[src/rtl/writeback_arb_pkg.sv]
`default_nettype none
// writeback_arb_pkg: shared types, default sizes and helpers for the orion writeback stage.
package writeback_arb_pkg;

  localparam int ORION_XLEN        = 32;
  localparam int ORION_RF_IDX_BITS = 5;

  localparam int WB_NUM_SRC    = 3;
  localparam int WB_NUM_WP     = 1;
  localparam int WB_FIFO_DEPTH = 2;

  typedef struct packed {
    logic [ORION_RF_IDX_BITS-1:0] rd_s;
    logic [ORION_XLEN-1:0]        rd_v;
    logic                         rd_we;
  } wb_entry_t;

  function automatic int wrap_add(input int base, input int offset, input int modulus);
    return (base + offset) % modulus;
  endfunction

endpackage
`default_nettype wire

[src/rtl/writeback_arb_fifo.sv]
`default_nettype none
// wb_fifo: small synchronous FIFO of writeback entries with count-based full/empty.
module wb_fifo
  import writeback_arb_pkg::*;
#(
  parameter int  DEPTH = WB_FIFO_DEPTH,
  parameter type T     = wb_entry_t
) (
  input  logic clk,
  input  logic rst_n,
  input  logic push,
  input  T     push_data,
  input  logic pop,
  output logic full,
  output logic empty,
  output T     head
);

  localparam int AW = $clog2(DEPTH);
  localparam int CW = AW + 1;

  T              mem [DEPTH];
  logic [AW-1:0] wr_ptr;
  logic [AW-1:0] rd_ptr;
  logic [CW-1:0] count;
  logic          do_push;
  logic          do_pop;

  // Full is judged on the registered count, so a same-cycle pop never frees a slot early.
  assign full    = (count == CW'(DEPTH));
  assign empty   = (count == '0);
  assign do_push = push && !full;
  assign do_pop  = pop && !empty;
  assign head    = mem[rd_ptr];

  always_ff @(posedge clk) begin
    if (do_push) begin
      mem[wr_ptr] <= push_data;
    end
  end

  always_ff @(posedge clk) begin
    if (!rst_n) begin
      wr_ptr <= '0;
      rd_ptr <= '0;
      count  <= '0;
    end else begin
      if (do_push) begin
        wr_ptr <= wr_ptr + AW'(1);
      end
      if (do_pop) begin
        rd_ptr <= rd_ptr + AW'(1);
      end
      case ({do_push, do_pop})
        2'b10:   count <= count + CW'(1);
        2'b01:   count <= count - CW'(1);
        default: count <= count;
      endcase
    end
  end

endmodule
`default_nettype wire

[src/rtl/writeback_arb.sv]
`default_nettype none
// writeback_arb: per-source result FIFOs drained round-robin onto registered RF write ports,
// with same-destination conflict skipping and a 64-bit retired-result counter.
module writeback_arb
  import writeback_arb_pkg::*;
#(
  parameter int XLEN        = ORION_XLEN,
  parameter int RF_IDX_BITS = ORION_RF_IDX_BITS,
  parameter int NUM_SRC     = WB_NUM_SRC,
  parameter int NUM_WP      = WB_NUM_WP,
  parameter int FIFO_DEPTH  = WB_FIFO_DEPTH
) (
  input  logic                          clk_i,
  input  logic                          rst_i,
  input  logic [NUM_SRC-1:0]            src_valid_i,
  output logic [NUM_SRC-1:0]            src_ready_o,
  input  logic [NUM_SRC*RF_IDX_BITS-1:0] src_rd_s_i,
  input  logic [NUM_SRC*XLEN-1:0]       src_rd_v_i,
  input  logic [NUM_SRC-1:0]            src_rd_we_i,
  output logic [NUM_WP-1:0]             wp_we_o,
  output logic [NUM_WP*RF_IDX_BITS-1:0] wp_rd_s_o,
  output logic [NUM_WP*XLEN-1:0]        wp_rd_v_o,
  output logic [63:0]                   retire_cnt_o
);

  localparam int SW = $clog2(NUM_SRC);
  localparam int GW = $clog2(NUM_WP + 1);

  typedef struct packed {
    logic [RF_IDX_BITS-1:0] rd_s;
    logic [XLEN-1:0]        rd_v;
    logic                   rd_we;
  } entry_t;

  entry_t             heads [NUM_SRC];
  logic [NUM_SRC-1:0] full;
  logic [NUM_SRC-1:0] empty;
  logic [NUM_SRC-1:0] grant;

  logic [SW-1:0]      rr_q;
  logic [SW-1:0]      idx;
  logic [SW-1:0]      last_idx;
  logic [GW-1:0]      n_grant;
  logic [NUM_WP-1:0]  port_vld;
  entry_t             port_ent [NUM_WP];
  logic               conflict;

  generate
    for (genvar k = 0; k < NUM_SRC; k++) begin : g_src
      entry_t in_ent;

      assign in_ent.rd_s  = src_rd_s_i[k*RF_IDX_BITS +: RF_IDX_BITS];
      assign in_ent.rd_v  = src_rd_v_i[k*XLEN +: XLEN];
      assign in_ent.rd_we = src_rd_we_i[k];

      wb_fifo #(
        .DEPTH (FIFO_DEPTH),
        .T     (entry_t)
      ) u_fifo (
        .clk       (clk_i),
        .rst_n     (rst_i),
        .push      (src_valid_i[k]),
        .push_data (in_ent),
        .pop       (grant[k]),
        .full      (full[k]),
        .empty     (empty[k]),
        .head      (heads[k])
      );
    end
  endgenerate

  assign src_ready_o = ~full;

  // Scan heads from rr_q; a head whose destination is already being written this cycle
  // is skipped without stopping the scan, so later sources can still fill free ports.
  always_comb begin
    grant    = '0;
    port_vld = '0;
    n_grant  = '0;
    last_idx = rr_q;
    idx      = rr_q;
    conflict = 1'b0;
    for (int p = 0; p < NUM_WP; p++) begin
      port_ent[p] = '0;
    end
    for (int i = 0; i < NUM_SRC; i++) begin
      idx      = SW'(wrap_add(int'(rr_q), i, NUM_SRC));
      conflict = 1'b0;
      if (heads[idx].rd_we && (heads[idx].rd_s != '0)) begin
        for (int p = 0; p < NUM_WP; p++) begin
          if (port_vld[p] && port_ent[p].rd_we && (port_ent[p].rd_s == heads[idx].rd_s)) begin
            conflict = 1'b1;
          end
        end
      end
      if (!empty[idx] && (n_grant < GW'(NUM_WP)) && !conflict) begin
        for (int p = 0; p < NUM_WP; p++) begin
          if (n_grant == GW'(p)) begin
            port_vld[p] = 1'b1;
            port_ent[p] = heads[idx];
          end
        end
        grant[idx] = 1'b1;
        n_grant    = n_grant + GW'(1);
        last_idx   = idx;
      end
    end
  end

  always_ff @(posedge clk_i) begin
    if (!rst_i) begin
      rr_q         <= '0;
      retire_cnt_o <= '0;
      wp_we_o      <= '0;
      wp_rd_s_o    <= '0;
      wp_rd_v_o    <= '0;
    end else begin
      if (|grant) begin
        rr_q <= (last_idx == SW'(NUM_SRC - 1)) ? '0 : last_idx + SW'(1);
      end
      retire_cnt_o <= retire_cnt_o + 64'(n_grant);
      for (int p = 0; p < NUM_WP; p++) begin
        if (port_vld[p]) begin
          // x0 and non-writing results still retire, just with the enable low.
          wp_we_o[p]                                <= port_ent[p].rd_we && (port_ent[p].rd_s != '0);
          wp_rd_s_o[p*RF_IDX_BITS +: RF_IDX_BITS]  <= port_ent[p].rd_s;
          wp_rd_v_o[p*XLEN +: XLEN]                <= port_ent[p].rd_v;
        end else begin
          wp_we_o[p] <= 1'b0;
        end
      end
    end
  end

endmodule
`default_nettype wire

[config.mk]
export PLATFORM = asap7
export DESIGN_NAME = writeback_arb
export DESIGN_NICKNAME = d
export VERILOG_FILES = /design/src/rtl/writeback_arb_pkg.sv /design/src/rtl/writeback_arb_fifo.sv /design/src/rtl/writeback_arb.sv
export SDC_FILE = /design/constraint.sdc
export NUM_CORES = 1
export LEC_CHECK = 0
export ABC_AREA = 0
export BUFFER_PORTS_ARGS = -buffer_cell BUFx2_ASAP7_75t_R
export CAP_MARGIN = 20
export CORE_ASPECT_RATIO = 0.5
export CORE_MARGIN = 2
export CORE_UTILIZATION = 60
export CORNER = BC
export DETAILED_ROUTE_END_ITERATION = 12
export HOLD_SLACK_MARGIN = 3.0
export PLACE_DENSITY_LB_ADDON = 0.05
export SLEW_MARGIN = 20
export SYNTH_ARGS = -nofsm -noshare
export SYNTH_HDL_FRONTEND = slang
export SYNTH_HIERARCHICAL = 1
export SYNTH_MINIMUM_KEEP_SIZE = 0
export SYNTH_SLANG_ARGS = --single-unit
[constraint.sdc]
# times in ps, capacitances in fF
create_clock -name clk_i -period 420 [get_ports clk_i]
set_input_delay 63 -clock clk_i [delete_from_list [all_inputs] [get_ports clk_i]]
set_output_delay 63 -clock clk_i [all_outputs]
set_load 5 [all_outputs]
## Word-level counts from Yosys, hierarchy flattened

Memories as Yosys holds them, arrays and structs flattened. A register that Yosys moved wholly into a read port is not among the register bits.
Index checks and enable logic that the tools add are counted.

| storage, ports and cells | value |
|---|---|
| bits in registers | 116 |
| RAM bits | 228 |
| input bits | 119 |
| output and inout bits | 105 |
| word-level logic and storage cells | 167 |
| memories kept | 3 |

| cells by class | value |
|---|---|
| $add $sub $neg | 18 |
| div/mod/pow operators | 3 |
| magnitude comparators | 11 |
| equal/unequal tests | 12 |
| muxes and demuxes | 59 |
| bitwise operators | 6 |
| reduce and logical (&&, ||, !) cells | 41 |

Memory list:

| memory | depth | bits a word | rd ports | clocked after Yosys merged registers in | write ports | line | RTL |
|---|---|---|---|---|---|---|---|
| g_src[0].u_fifo.mem | 2 | 38 | 1 | 1 | 1 | writeback_arb_fifo.sv:22 | `T mem [DEPTH];` |
| g_src[1].u_fifo.mem | 2 | 38 | 1 | 1 | 1 | writeback_arb_fifo.sv:22 |  |
| g_src[2].u_fifo.mem | 2 | 38 | 1 | 1 | 1 | writeback_arb_fifo.sv:22 |  |

Operators by type and width:

| operator | count |
|---|---|
| 38-bit 2-to-1 mux | 11 |
| 38-bit binary-select mux with 2-bit select | 3 |
| 64-bit by 1-bit adder with 64-bit output | 1 |
| 32-bit by 3-bit modulo with 32-bit output, second input constant | 2 |
| 3-bit by 3-bit modulo with 32-bit output, second input constant | 1 |
| 1-bit 2-to-1 mux | 29 |
| 1-bit logical AND | 20 |
| 5-bit nonzero test | 3 |
| 2-bit == test, second input constant | 7 |
| 2-bit case mux with 2 select lines | 3 |
| 5-bit == test | 2 |
| 1-bit zero test | 10 |
| 3-bit >= comparator, second input constant | 3 |
| 2-bit by 3-bit less-than comparator with 1-bit output, second input constant | 3 |
| 3-bit 2-to-1 mux | 3 |
| 2-bit NOT with 3-bit output | 3 |
| 1-bit adder, second input constant | 8 |
| 2-bit by 1-bit adder with 2-bit output, second input constant | 4 |
| 2-bit 2-to-1 mux | 4 |
| 1-bit binary-select mux with 2-bit select | 3 |
| 1-bit demux with 2-bit select | 3 |
| 2-bit by 1-bit == test with 1-bit output, second input constant | 3 |
| 2-bit by 1-bit >= comparator with 1-bit output, second input constant | 3 |
| 2-bit zero test | 3 |
| 9 further kinds | 15 |

## Logic depth before layout (Yosys ltp)

Gate-level depths: netlist of run 1.

| depth | value |
|---|---|
| depth in word-level cells | 23 |
| mapped depth | 11 |
| mapped depth without buffers | 8 |

## Modules after synthesis

Netlist of run 1, hierarchy kept.

By module, submodules not included:

| module | times used | cells an instance | area an instance (sq um) |
|---|---|---|---|
| wb_fifo | 3 | 399 | 51.613 |
| writeback_arb | 1 | 654 | 79.971 |

## Least setup slack after synthesis of run 1

No wires, ideal clock.

| path | value |
|---|---|
| path kind | register to register |
| start | register g_src[1].u_fifo.count[0] |
| end | register with a tool-made name |
| setup time | 15.0 ps |
| arrival time | 280.8 ps |
| slack | 124.2 ps |
| cell stages (with the launch flop) | 12 |
| period minus slack after synthesis | 295.8 ps |
| path through | DFFHQNx1 > AND2x2 > BUFx3 > INVx1 > OA211x2 > AO32x1 > BUFx2 > BUFx2 > INVx1 > OR2x2 > XOR2x2 > AND2x2 |

RTL lines:

| item | line | RTL |
|---|---|---|
| start: declaration | writeback_arb_fifo.sv:25 | `logic [CW-1:0] count;` |
| start signal: assignment | writeback_arb_fifo.sv:55 | `2'b10: count <= count + CW'(1);` |
| start signal: assignment | writeback_arb_fifo.sv:56 | `2'b01: count <= count - CW'(1);` |
| start signal: assignment | writeback_arb_fifo.sv:57 | `default: count <= count;` |

## Worst setup path in the final report of run 1

| path | value |
|---|---|
| start | register g_src[0].u_fifo.count[0] |
| end | register retire_cnt_o[43] |

| on the way | value |
|---|---|
| longest elaborated chain between the ends | 19 |

Ends and longest elaborated chain:

| item | line | RTL |
|---|---|---|
| start: declaration | writeback_arb_fifo.sv:25 |  |
| start signal: assignment | writeback_arb_fifo.sv:55 |  |
| start signal: assignment | writeback_arb_fifo.sv:56 |  |
| start signal: assignment | writeback_arb_fifo.sv:57 |  |
| 2-bit zero test (*) | writeback_arb_fifo.sv:31 | `assign empty = (count == '0);` |
| named net empty[0] | writeback_arb.sv:37 | `logic [NUM_SRC-1:0] empty;` |
| 1-bit binary-select mux with 2-bit select | writeback_arb.sv:96 | `if (!empty[idx] && (n_grant < GW'(NUM_WP)) && !conflict) begin` |
| 1-bit 2-to-1 mux (implied by the code) | writeback_arb.sv:96 |  |
| 38-bit 2-to-1 mux / 1-bit 2-to-1 mux (equally long branches) | writeback_arb.sv:96 |  |
| 5-bit == test / 1-bit logical AND (equally long branches) | writeback_arb.sv:91 | `if (port_vld[p] && port_ent[p].rd_we && (port_ent[p].rd_s == heads[idx].rd_s)) begin` |
| 1-bit logical AND | writeback_arb.sv:91 |  |
| 1-bit 2-to-1 mux | writeback_arb.sv:91 |  |
| [... 4 more ...] | -- |  |
| 5-bit == test / 1-bit logical AND (equally long branches) | writeback_arb.sv:91 |  |
| 1-bit logical AND | writeback_arb.sv:91 |  |
| 1-bit 2-to-1 mux | writeback_arb.sv:91 |  |
| 1-bit 2-to-1 mux | writeback_arb.sv:89 | `if (heads[idx].rd_we && (heads[idx].rd_s != '0)) begin` |
| 1-bit zero test | writeback_arb.sv:96 |  |
| 1-bit logical AND | writeback_arb.sv:96 |  |
| 1-bit 2-to-1 mux (*) | writeback_arb.sv:96 |  |
| 64-bit by 1-bit adder with 64-bit output (*) | writeback_arb.sv:121 | `retire_cnt_o <= retire_cnt_o + 64'(n_grant);` |
| end signal: assignment | writeback_arb.sv:121 |  |
| end: declaration | writeback_arb.sv:23 | `output logic [63:0] retire_cnt_o` |

Mark *: on every way through the listed nets, which the timed path passes. The rest lies on a longest branch. The select of a mux whose other input is x is not followed.
A chain may end at the register's enable or synchronous reset.

==> results of run 1 <==
Yosys cell counts (all sizes together) (15+ instances only):
library cell    n
AND2           52
AND3           47
AO21          261
AO221          26
AO222          15
BUF           120
DFFHQN        347
INV           243
NAND2         147
NOR2          234
OA21          157
OA211          43
OAI21          20
OR2            19
OR3            36
OR4            40
layer usage:
| layer | vias up | GRT usage, % | routed length (microns) |
|---|---|---|---|
| M5 | 2 | 2.64 | 242 |
| M7 | - | 0 | 0 |
| M1 | 6383 | - | - |
| M3 | 915 | 18.6 | 2120 |
| M4 | 196 | 3.08 | 562 |
| M2 | 8318 | 24.1 | 1960 |
| M6 | 0 | 0 | 0 |
per-stage QoR:
stage          power, uW  worst slack (ps)
6_report            4220               100
5_1_grt             4330              91.5
4_1_cts             4220               102
3_5_place_dp        3410               101
3_3_place_gp        3410               105
2_1_floorplan       3230               124
power breakdown:
group	leakage (uW)	internal, uW	switching, uW	total [uW]
registers	0.0550	1720	214	1940
clock network	0.00626	416	425	841
logic	0.0871	750	686	1440
total	0.148	2890	1320	4220
state kept, by name (all words and copies together), names as in the netlist, named ones only:
signal / count
g_src.u_fifo/count: 6
g_src.u_fifo/mem: 228
g_src.u_fifo/rd_ptr: 3
g_src.u_fifo/wr_ptr: 3
retire_cnt_o: 64
rr_q: 2
wp_rd_s_o: 5
wp_rd_v_o: 32
wp_we_o: 1
worst paths after layout:
path | startpoint | endpoint | slack (ps)
setup / recovery | g_src[0].u_fifo/count[0]$_SDFFE_PN0P_ | retire_cnt_o[43]$_SDFF_PN0_ | 100
hold reg to reg | retire_cnt_o[43]$_SDFF_PN0_ | retire_cnt_o[43]$_SDFF_PN0_ | 40
setup reg to reg | g_src[0].u_fifo/count[0]$_SDFFE_PN0P_ | retire_cnt_o[43]$_SDFF_PN0_ | 100
hold / removal | src_rd_v_i[22] | g_src[0].u_fifo/mem[0][23]$_DFFE_PP_ | 8
area by class of cell:
type / instances / area, sq um
clock buffers: 27 / 6.31
clock inverters: 2 / 0.423
fillers: 2203 / 134
inverters: 243 / 10.7
multi-input cells: 1141 / 110
flip-flops and latches: 347 / 101
well taps: 128 / 3.73
repair buffers: 241 / 18.3
cells by family after synthesis:
group	share of synthesized area [%]
AO/OA/AOI/OAI	23.7
XOR/XNOR	0.410
adder cells (fa/ha/maj)	0.0559
buffers and inverters	10.0
flip-flops	43.1
AND/OR/NAND/NOR	22.7
==> flow_summary.yaml, run 1 <==
critical_path:
  cell_chain_of_the_critical_path: "AND2x2 -> AND3x2 -> OR4x2 -> OR4x1 -> OR4x1 -> OR5x1 -> AOI21x1"
  timing.critical_path.from_type: "flip-flop"
  worst_path_most_repeated_cell: "OR4x1"
  cp-end-kind: "flip-flop"
  worstPathArrival_ps: 373
  timing.reg2reg.worst_path_depth: 7
  critPathKind: "flip-flop to flip-flop"
  cpLargestDelayFamily: "simple AND/OR/NAND/NOR gates"
  standard_cell_with_the_maximum_stage_delay_on_the_critical_path: "OR4x1"
  crit_required_ps: 473
  critPathMaxStageDelay_ps: 58
  worst-path-stages: 7
  critPathBufInv: 0
  worst-path-max-fanout: 16
yosys:
  ys.flop_type: "DFFHQNx1"
  synth_top_area_cell: "DFFHQNx1"
  synth_nets: 1970
  synth.ff_latch_count: 347
  synth-seq-area-share_pct: 43.1
  async_set_or_reset_flop_fraction_in_the_synthesized_netlist_pct: 0
  syn_inst: 1851
  synth.yosys.warnings: 35
  mappedNetlistArea_sq_um: 235
  ys_types: 35
  synthesis.area_per_instance_sq_um: 0.127
  synth.top_cell.area_share_pct: 43.1
  synthTopCellsByArea: "DFFHQNx1 43%, NOR2x1 8.7%, AO21x1 7.5%, OA21x2 6.8%, NAND2x1 5.5%"
timing:
  slew-limit-headroom_pct: 50.8
  final.setup_skew_ps: 6.78
  fmax_mhz: 3130
  post-route-min-period_ps: 320
  final_period_util_pct: 76.1
  finalHoldViolCount: 0
  rsz_0062_raised_after_global_routing: "no"
  max_slew.worst_pin.slew_ps: 157
  hold_slack_ps: 7.74
  finalSetupViolCount: 0
  tns_ps: 0
  timing.final.max_slew_violations: 0
detailed_routing:
  ant_nets: 0
  drt_pass1_iterations: 4
  avgRoutedWirePerCell_microns: 2.29
  remaining_drc_errors: 0
  detailroute.via_count: 15814
  drtIter0Drc: 469
  detail_route.wirelength_mm: 4.89
  vias_per_cell: 7.43
clock_tree:
  number_of_buffers_inserted_during_clock_tree_synthesis: 17
  clock_sink_count: 347
  cts_setup_buffers: 0
  cts_tree: "done"
  htreeDepth: 1
  cts_max_path_buffers: 3
  cts_repair_resize_count: 0
  clock-root-buffer: "BUFx8"
  clkLatencyLatePin_ps: 67
  clk_pin_slew_worst_paths_ps: 19
  cts.hold.buffers_added: 0
finish:
  most_frequent_standard_cell_in_the_layout_excluding_fill_and_tap_cells: "DFFHQNx1"
  layout-area-overhead-vs-synth_pct: 6.81
  nNetsFinal: 2110
  final_cell_area_sq_um: 251
  finish.utilization_pct: 65.2
  layout.cells.most_common_list: "344 x DFFHQNx1, 240 x INVx1, 234 x NOR2x1, 228 x BUFx2, 201 x AO21x1"
  instances_no_fill: 2129
  antenna_cells: 0
  post_route_cells_drive_above_1_share_pct: 31.6
place:
  dp.cells: 2100
  place.detailed.hpwl_mm: 3.66
  place_area_sq_um: 244
  gpl.final_weighted_congestion: 0.572
  io_buffer_count: 223
grt:
  gr-total-overflow: 0
  grt_pass1_vias: 13935
  grt_max_degree: 59
  grt_first_pass_wirelength_mm: 7.47
  grt_use_total_pct: 9.90
pwr:
  power_density_mw_per_mm2: 16800
  p_leak_uw: 0.148
  vdd.ir_drop.worst_mv: 5.25
worst_hold_path:
  timing.hold.worst.class: "input port to flip-flop"
  min_delay_path_depth: 2
die:
  start_util_pct: 61.1
  die_width_microns: 32.0
  design.core.area_sq_um: 384
  design.die.area_sq_um: 575
  rows: 51
  die_h_microns: 18.0
  boundaryPins: 224
run:
  max_cap_viol_count: 0
status:
  run_status: "finished clean"
No activity file was read; power rests on OpenSTA's default activity.
==> run 2, diff against run 1 <==
--- a/config.mk
+++ b/config.mk
@@ -10,7 +10,7 @@
 export CAP_MARGIN = 20
 export CORE_ASPECT_RATIO = 0.5
 export CORE_MARGIN = 2
-export CORE_UTILIZATION = 60
+export CORE_UTILIZATION = 59
 export CORNER = BC
 export DETAILED_ROUTE_END_ITERATION = 12
 export HOLD_SLACK_MARGIN = 3.0
==> constraint.sdc (replaced) <==
# times in ps, capacitances in fF
create_clock -name clk_i -period 315 [get_ports clk_i]
set_input_delay 47.25 -clock clk_i [delete_from_list [all_inputs] [get_ports clk_i]]
set_output_delay 47.25 -clock clk_i [all_outputs]
set_load 5 [all_outputs]
==> flow_summary.yaml, run 2 (synthesis gave the netlist of run 1 again) <==
status:
  run_status: "finished clean"
finish:
  largest-register: "g_src.u_fifo/mem"
  most_frequent_standard_cell_in_the_layout_excluding_fill_and_tap_cells: "BUFx2"
  largest_register_ff_count: 228
  layout.cells.most_common_list: "394 x BUFx2, 344 x DFFHQNx1, 240 x INVx1, 234 x NOR2x1, 201 x AO21x1"
  post_route_cells_drive_above_1_share_pct: 37.3
  nNetsFinal: 2292
  layout-area-overhead-vs-synth_pct: 12.6
  finish.utilization_pct: 68.2
  antenna_cells: 0
  layout.filler_cells: 2135
  biggestRegsByFlops: "g_src.u_fifo/mem: 228 flops, retire_cnt_o: 64 flops, wp_rd_v_o: 32 flops"
timing:
  finalHoldViolCount: 0
  final.setup_skew_ps: 7.64
  fmax_mhz: 3450
  finalSetupViolCount: 0
  timing.final.max_slew_violations: 0
  rsz_0062_raised_after_global_routing: "no"
  max_slew.worst_pin.slew_ps: 119
  final_period_util_pct: 92.0
  post-route-min-period_ps: 290
  tns_ps: 0
  slew-limit-headroom_pct: 62.8
grt:
  grt_max_degree: 77
  grt_first_pass_wirelength_mm: 7.65
  grt_use_total_pct: 9.99
  grt_pass1_vias: 14587
  gr-total-overflow: 0
critical_path:
  worst-path-max-fanout: 13
  r2r_slack_ps: 25
  critPathMaxStageDelay_ps: 49
  cell_chain_of_the_critical_path: "AND2x2 -> AND3x2 -> OR4x2 -> BUFx3 -> OR3x1 -> OR4x1 -> OR3x1 -> AOI21x1"
  worstPathArrival_ps: 345
  cp-end-kind: "flip-flop"
  crit_required_ps: 370
  crit-reg2reg-launch: "g_src[1].u_fifo/count[0]$_SDFFE_PN0P_"
  standard_cell_with_the_maximum_stage_delay_on_the_critical_path: "DFFHQNx1"
  worst_path_most_repeated_cell: "OR3x1"
  r2r_end: "retire_cnt_o[56]$_SDFF_PN0_"
  cpLargestDelayFamily: "simple AND/OR/NAND/NOR gates"
  timing.reg2reg.worst_path_depth: 8
  timing.critical_path.from_type: "flip-flop"
  critPathKind: "flip-flop to flip-flop"
  critPathBufInv: 1
detailed_routing:
  detail_route.wirelength_mm: 5.00
  vias_per_cell: 7.15
  dr_wl_m3_mm: 2.30
  drt_pass1_iterations: 6
  remaining_drc_errors: 0
  route.m4.wl_microns: 505
  drtIter0Drc: 505
  avgRoutedWirePerCell_microns: 2.16
  detailroute.via_count: 16515
  m2Wirelength_mm: 1.95
  ant_nets: 0
place:
  io_buffer_count: 223
  gpl.final_weighted_congestion: 0.580
  place.detailed.hpwl_mm: 3.68
die:
  die_width_microns: 32.2
  rows: 51
  design.die.area_sq_um: 583
  die_h_microns: 18.1
  start_util_pct: 60.6
  design.core.area_sq_um: 387
  boundaryPins: 224
clock_tree:
  cts_setup_buffers: 0
  clock_sink_count: 347
  clock-root-buffer: "BUFx8"
  number_of_buffers_inserted_during_clock_tree_synthesis: 17
  clkLatencyLatePin_ps: 69
  clk_pin_slew_worst_paths_ps: 18
  cts_max_path_buffers: 3
  cts_tree: "done"
  htreeDepth: 1
pwr:
  power_density_mw_per_mm2: 21500
  p_leak_uw: 0.157
  vdd.ir_drop.worst_mv: 6.75
worst_hold_path:
  timing.hold.worst.class: "input port to flip-flop"
  min_delay_path_depth: 3
  holdPathEnd: "g_src[0].u_fifo/mem[1][25]$_DFFE_PP_"
  holdCritStartpoint: "src_rd_v_i[24]"
run:
  max_cap_viol_count: 0
-- run 2: changes by cell type in the layout (fill, tap and decap cells not counted) --
cell,before,now
CKINVDCx6p67,1,0
BUFx6f,8,9
BUFx2,228,394
BUFx3,10,24
INVx3,1,2
CKINVDCx11,0,1
-- run 2: final cells by class --
cell class	count	area [sq um]	share of cell area [%]
multi-input cells	1141	110	41.7
clock buffers	26	6.24	2.36
repair buffers	423	31.8	12.0
inverters	243	10.7	4.04
clock inverters	3	0.525	0.199
well taps	128	3.73	1.41
flip-flops and latches	347	101	38.3
-- run 2: how the worst max path moves through the flow --
stage	start	endpoint	slack, ps	depth (start not counted)
3_5_place_dp	g_src[1].u_fifo/count[0]$_SDFFE_PN0P_	retire_cnt_o[56]$_SDFF_PN0_	30	8
4_1_cts	g_src[1].u_fifo/count[0]$_SDFFE_PN0P_	retire_cnt_o[56]$_SDFF_PN0_	27	8
5_1_grt	g_src[1].u_fifo/count[0]$_SDFFE_PN0P_	retire_cnt_o[56]$_SDFF_PN0_	15	8
2_1_floorplan	g_src[1].u_fifo/count[0]$_SDFFE_PN0P_	flip-flop	19	11
6_report	g_src[1].u_fifo/count[0]$_SDFFE_PN0P_	retire_cnt_o[56]$_SDFF_PN0_	25	8
3_3_place_gp	g_src[1].u_fifo/count[0]$_SDFFE_PN0P_	retire_cnt_o[56]$_SDFF_PN0_	32	8
-- run 2: stage by stage --
step | hold slack (ps) | worst slack [ps] | cell area, sq um | std cells | total power (uW)
2_1_floorplan | 36.8 | 19.2 | 235 | 1851 | 4300
6_report | 5.88 | 25.1 | 264 | 2311 | 5680
3_5_place_dp | 38.6 | 30.5 | 245 | 2115 | 4560
5_1_grt | 3.12 | 14.6 | 264 | 2311 | 5830
4_1_cts | 3.02 | 26.7 | 264 | 2299 | 5680
3_3_place_gp | 38.7 | 32.2 | 245 | 2115 | 4550
-- run 2: metal layers --
metal | GRT usage (%) | up-vias | share of wire (%)
M6 | 0 | 0 | 0
M2 | 23.7 | 8671 | 39
M3 | 19.8 | 885 | 46
M5 | 2.35 | 0 | 4.8
M4 | 2.72 | 212 | 10
M7 | 0 | - | 0
M1 | - | 6747 | -
-- run 2: power breakdown --
group / switching (uW) / internal (uW)
logic: 941 / 1040
clock network: 569 / 554
registers: 277 / 2300
-- run 2: repair_timing --
action                                 in CTS  in global routing
hold buffers                              155                 12
endpoints found under the hold margin     225                 13
resized for setup                           0                  0
setup endpoints to repair                   0                  0
-- run 2: worst min-delay path, delay by kind of cell --
| kind | cells | cell delay (ps) |
|---|---|---|
| buffers and inverters | 2 | 24 |
| AOI/OAI and AO/OA | 1 | 16 |
==> run 3, diff against run 2 <==
--- a/config.mk
+++ b/config.mk
@@ -13,6 +13,7 @@
 export CORE_UTILIZATION = 59
 export CORNER = BC
 export DETAILED_ROUTE_END_ITERATION = 12
+export GPL_ROUTABILITY_DRIVEN = 0
 export HOLD_SLACK_MARGIN = 3.0
 export PLACE_DENSITY_LB_ADDON = 0.05
 export SLEW_MARGIN = 20
==> constraint.sdc (replaced) <==
# times in ps, capacitances in fF
create_clock -name clk_i -period 317 [get_ports clk_i]
set_input_delay 47.55 -clock clk_i [delete_from_list [all_inputs] [get_ports clk_i]]
set_output_delay 47.55 -clock clk_i [all_outputs]
set_load 5 [all_outputs]
==> flow_summary.yaml, run 3 (synthesis gave the netlist of run 1 again) <==
detailed_routing:
  detail_route.wirelength_mm: 5.05
  vias_per_cell: 7.25
  ant_nets: 0
  avgRoutedWirePerCell_microns: 2.22
  drtIter0Drc: 380
  detailroute.via_count: 16504
  remaining_drc_errors: 0
  drt_pass1_iterations: 4
grt:
  grt_first_pass_wirelength_mm: 7.61
  grt_pass1_vias: 14431
  grt_use_total_pct: 10.0
  gr-total-overflow: 0
  grt_max_degree: 57
timing:
  fmax_mhz: 3490
  final_period_util_pct: 90.5
  finalHoldViolCount: 0
  final.setup_skew_ps: 7.37
  timing.final.max_slew_violations: 0
  max_slew.worst_pin.slew_ps: 113
  rsz_0062_raised_after_global_routing: "no"
  finalSetupViolCount: 0
  tns_ps: 0
  fin_ws_ps: 30.1
  slew-limit-headroom_pct: 64.7
  hold_slack_ps: 4.46
  post-route-min-period_ps: 287
finish:
  most_frequent_standard_cell_in_the_layout_excluding_fill_and_tap_cells: "BUFx2"
  largest-register: "g_src.u_fifo/mem"
  layout.filler_cells: 2154
  instances_no_fill: 2277
  post_route_cells_drive_above_1_share_pct: 36.3
  largest_register_ff_count: 228
  antenna_cells: 0
  combined_area_of_the_multi_input_logic_cells_sq_um: 110
  layout-area-overhead-vs-synth_pct: 11.7
  biggestRegsByFlops: "g_src.u_fifo/mem: 228 flops, retire_cnt_o: 64 flops, wp_rd_v_o: 32 flops"
  sequential_cell_area_sq_um: 101
  layout.cells.most_common_list: "359 x BUFx2, 344 x DFFHQNx1, 240 x INVx1, 234 x NOR2x1, 201 x AO21x1"
  nNetsFinal: 2259
clock_tree:
  cts_max_path_buffers: 3
  number_of_buffers_inserted_during_clock_tree_synthesis: 17
  htreeDepth: 1
  clock-root-buffer: "BUFx8"
  clock_sink_count: 347
  cts_repair_resize_count: 0
  cts_tree: "done"
  clk_pin_slew_worst_paths_ps: 17
  clkLatencyLatePin_ps: 68
critical_path:
  worst-path-max-fanout: 15
  timing.critical_path.from_type: "flip-flop"
  cp-end-kind: "flip-flop"
  cell_chain_of_the_critical_path: "AND2x2 -> AND3x2 -> OR4x2 -> BUFx3 -> OR4x1 -> OR5x1 -> OAI21x1 -> OA211x2"
  critPathBufInv: 1
  critPathMaxStageDelay_ps: 49
  cpLargestDelayFamily: "simple AND/OR/NAND/NOR gates"
  crit_required_ps: 372
  standard_cell_with_the_maximum_stage_delay_on_the_critical_path: "DFFHQNx1"
  worstPathArrival_ps: 342
  critPathKind: "flip-flop to flip-flop"
die:
  design.core.area_sq_um: 387
  design.die.area_sq_um: 583
  die_h_microns: 18.1
  rows: 51
  die_width_microns: 32.2
  start_util_pct: 60.6
  boundaryPins: 224
pwr:
  internal_power_component_uw: 3900
  power_density_mw_per_mm2: 21600
  p_sw_uw: 1770
  vdd.ir_drop.worst_mv: 6.66
  pwr-share-comb_pct: 34.5
  sequential_power_share_pct: 45.2
  switching_share_of_total_power_pct: 31.2
  power_frac_clock_pct: 20.3
  power.total_uw: 5670
  p_leak_uw: 0.157
status:
  run_status: "finished clean"
worst_hold_path:
  timing.hold.worst.class: "input port to flip-flop"
place:
  dp.cells: 2114
  dp_worst_setup_slack_ps: 31.3
  place.detailed.hpwl_mm: 3.71
  io_buffer_count: 223
run:
  max_cap_viol_count: 0
## run 3: cell types whose count changed in the layout (fill, tap and decap cells not counted), sizes merged
cell	before	now
CKINVDC	1	0
BUF	449	416
## run 3: power groups by stage
| stage | logic [uW] | clock network [uW] | registers (uW) |
|---|---|---|---|
| 2_1_floorplan | 1690 | 0 | 2580 |
| 3_3_place_gp | 1900 | 0 | 2620 |
| 3_5_place_dp | 1910 | 0 | 2620 |
| 4_1_cts | 1950 | 1160 | 2570 |
| 5_1_grt | 2040 | 1200 | 2580 |
| 6_report | 1960 | 1150 | 2560 |
## run 3: worst paths after layout
check,from,endpoint,slack [ps],cells past startpoint
setup / recovery,g_src[1].u_fifo/count[0]$_SDFFE_PN0P_,retire_cnt_o[60]$_SDFF_PN0_,30,8
hold reg to reg,retire_cnt_o[43]$_SDFF_PN0_,retire_cnt_o[43]$_SDFF_PN0_,40,1
hold / removal,src_rd_v_i[24],g_src[0].u_fifo/mem[0][25]$_DFFE_PP_,4,3
setup reg to reg,g_src[1].u_fifo/count[0]$_SDFFE_PN0P_,retire_cnt_o[60]$_SDFF_PN0_,30,8
## run 3: what timing repair did
item                      in CTS  in global routing
setup buffers                  0                  0
hold buffers                 121                 14
hold endpoints to repair     225                 15
## run 3: metrics by stage
| stage | cell area [sq um] | util (%) |
|---|---|---|
| after floorplan | 235 | - |
| after global placement | 246 | 63.4 |
| after detailed placement | 246 | 63.4 |
| after CTS | 261 | 67.5 |
| after global routing | 262 | 67.7 |
| final | 262 | 67.7 |
## run 3: worst reg2reg max path: cells and delay by family, from the launching register on
family,cells,stage delay [ps]
AO/OA/AOI/OAI,2,32
buffers and inverters,1,22
flip-flops,1,49
AND/OR/NAND/NOR,5,173
## run 3: final cells by class
class	count	share of cell area (%)
flip-flops and latches	347	38.6
repair buffers	390	11.3
clock buffers	26	2.55
inverters	243	4.07
well taps	128	1.42
multi-input cells	1141	42.0
clock inverters	2	0.0556
## run 3: layer usage
layer  GRT usage (%)  vias up  wire length [microns]
M7                 0        -                      0
M6                 0        0                      0
M5              2.50        0                    261
M4              2.61      203                    546
M3              19.7      944                   2320
M2              23.8     8677                   1930
M1                 -     6680                      -
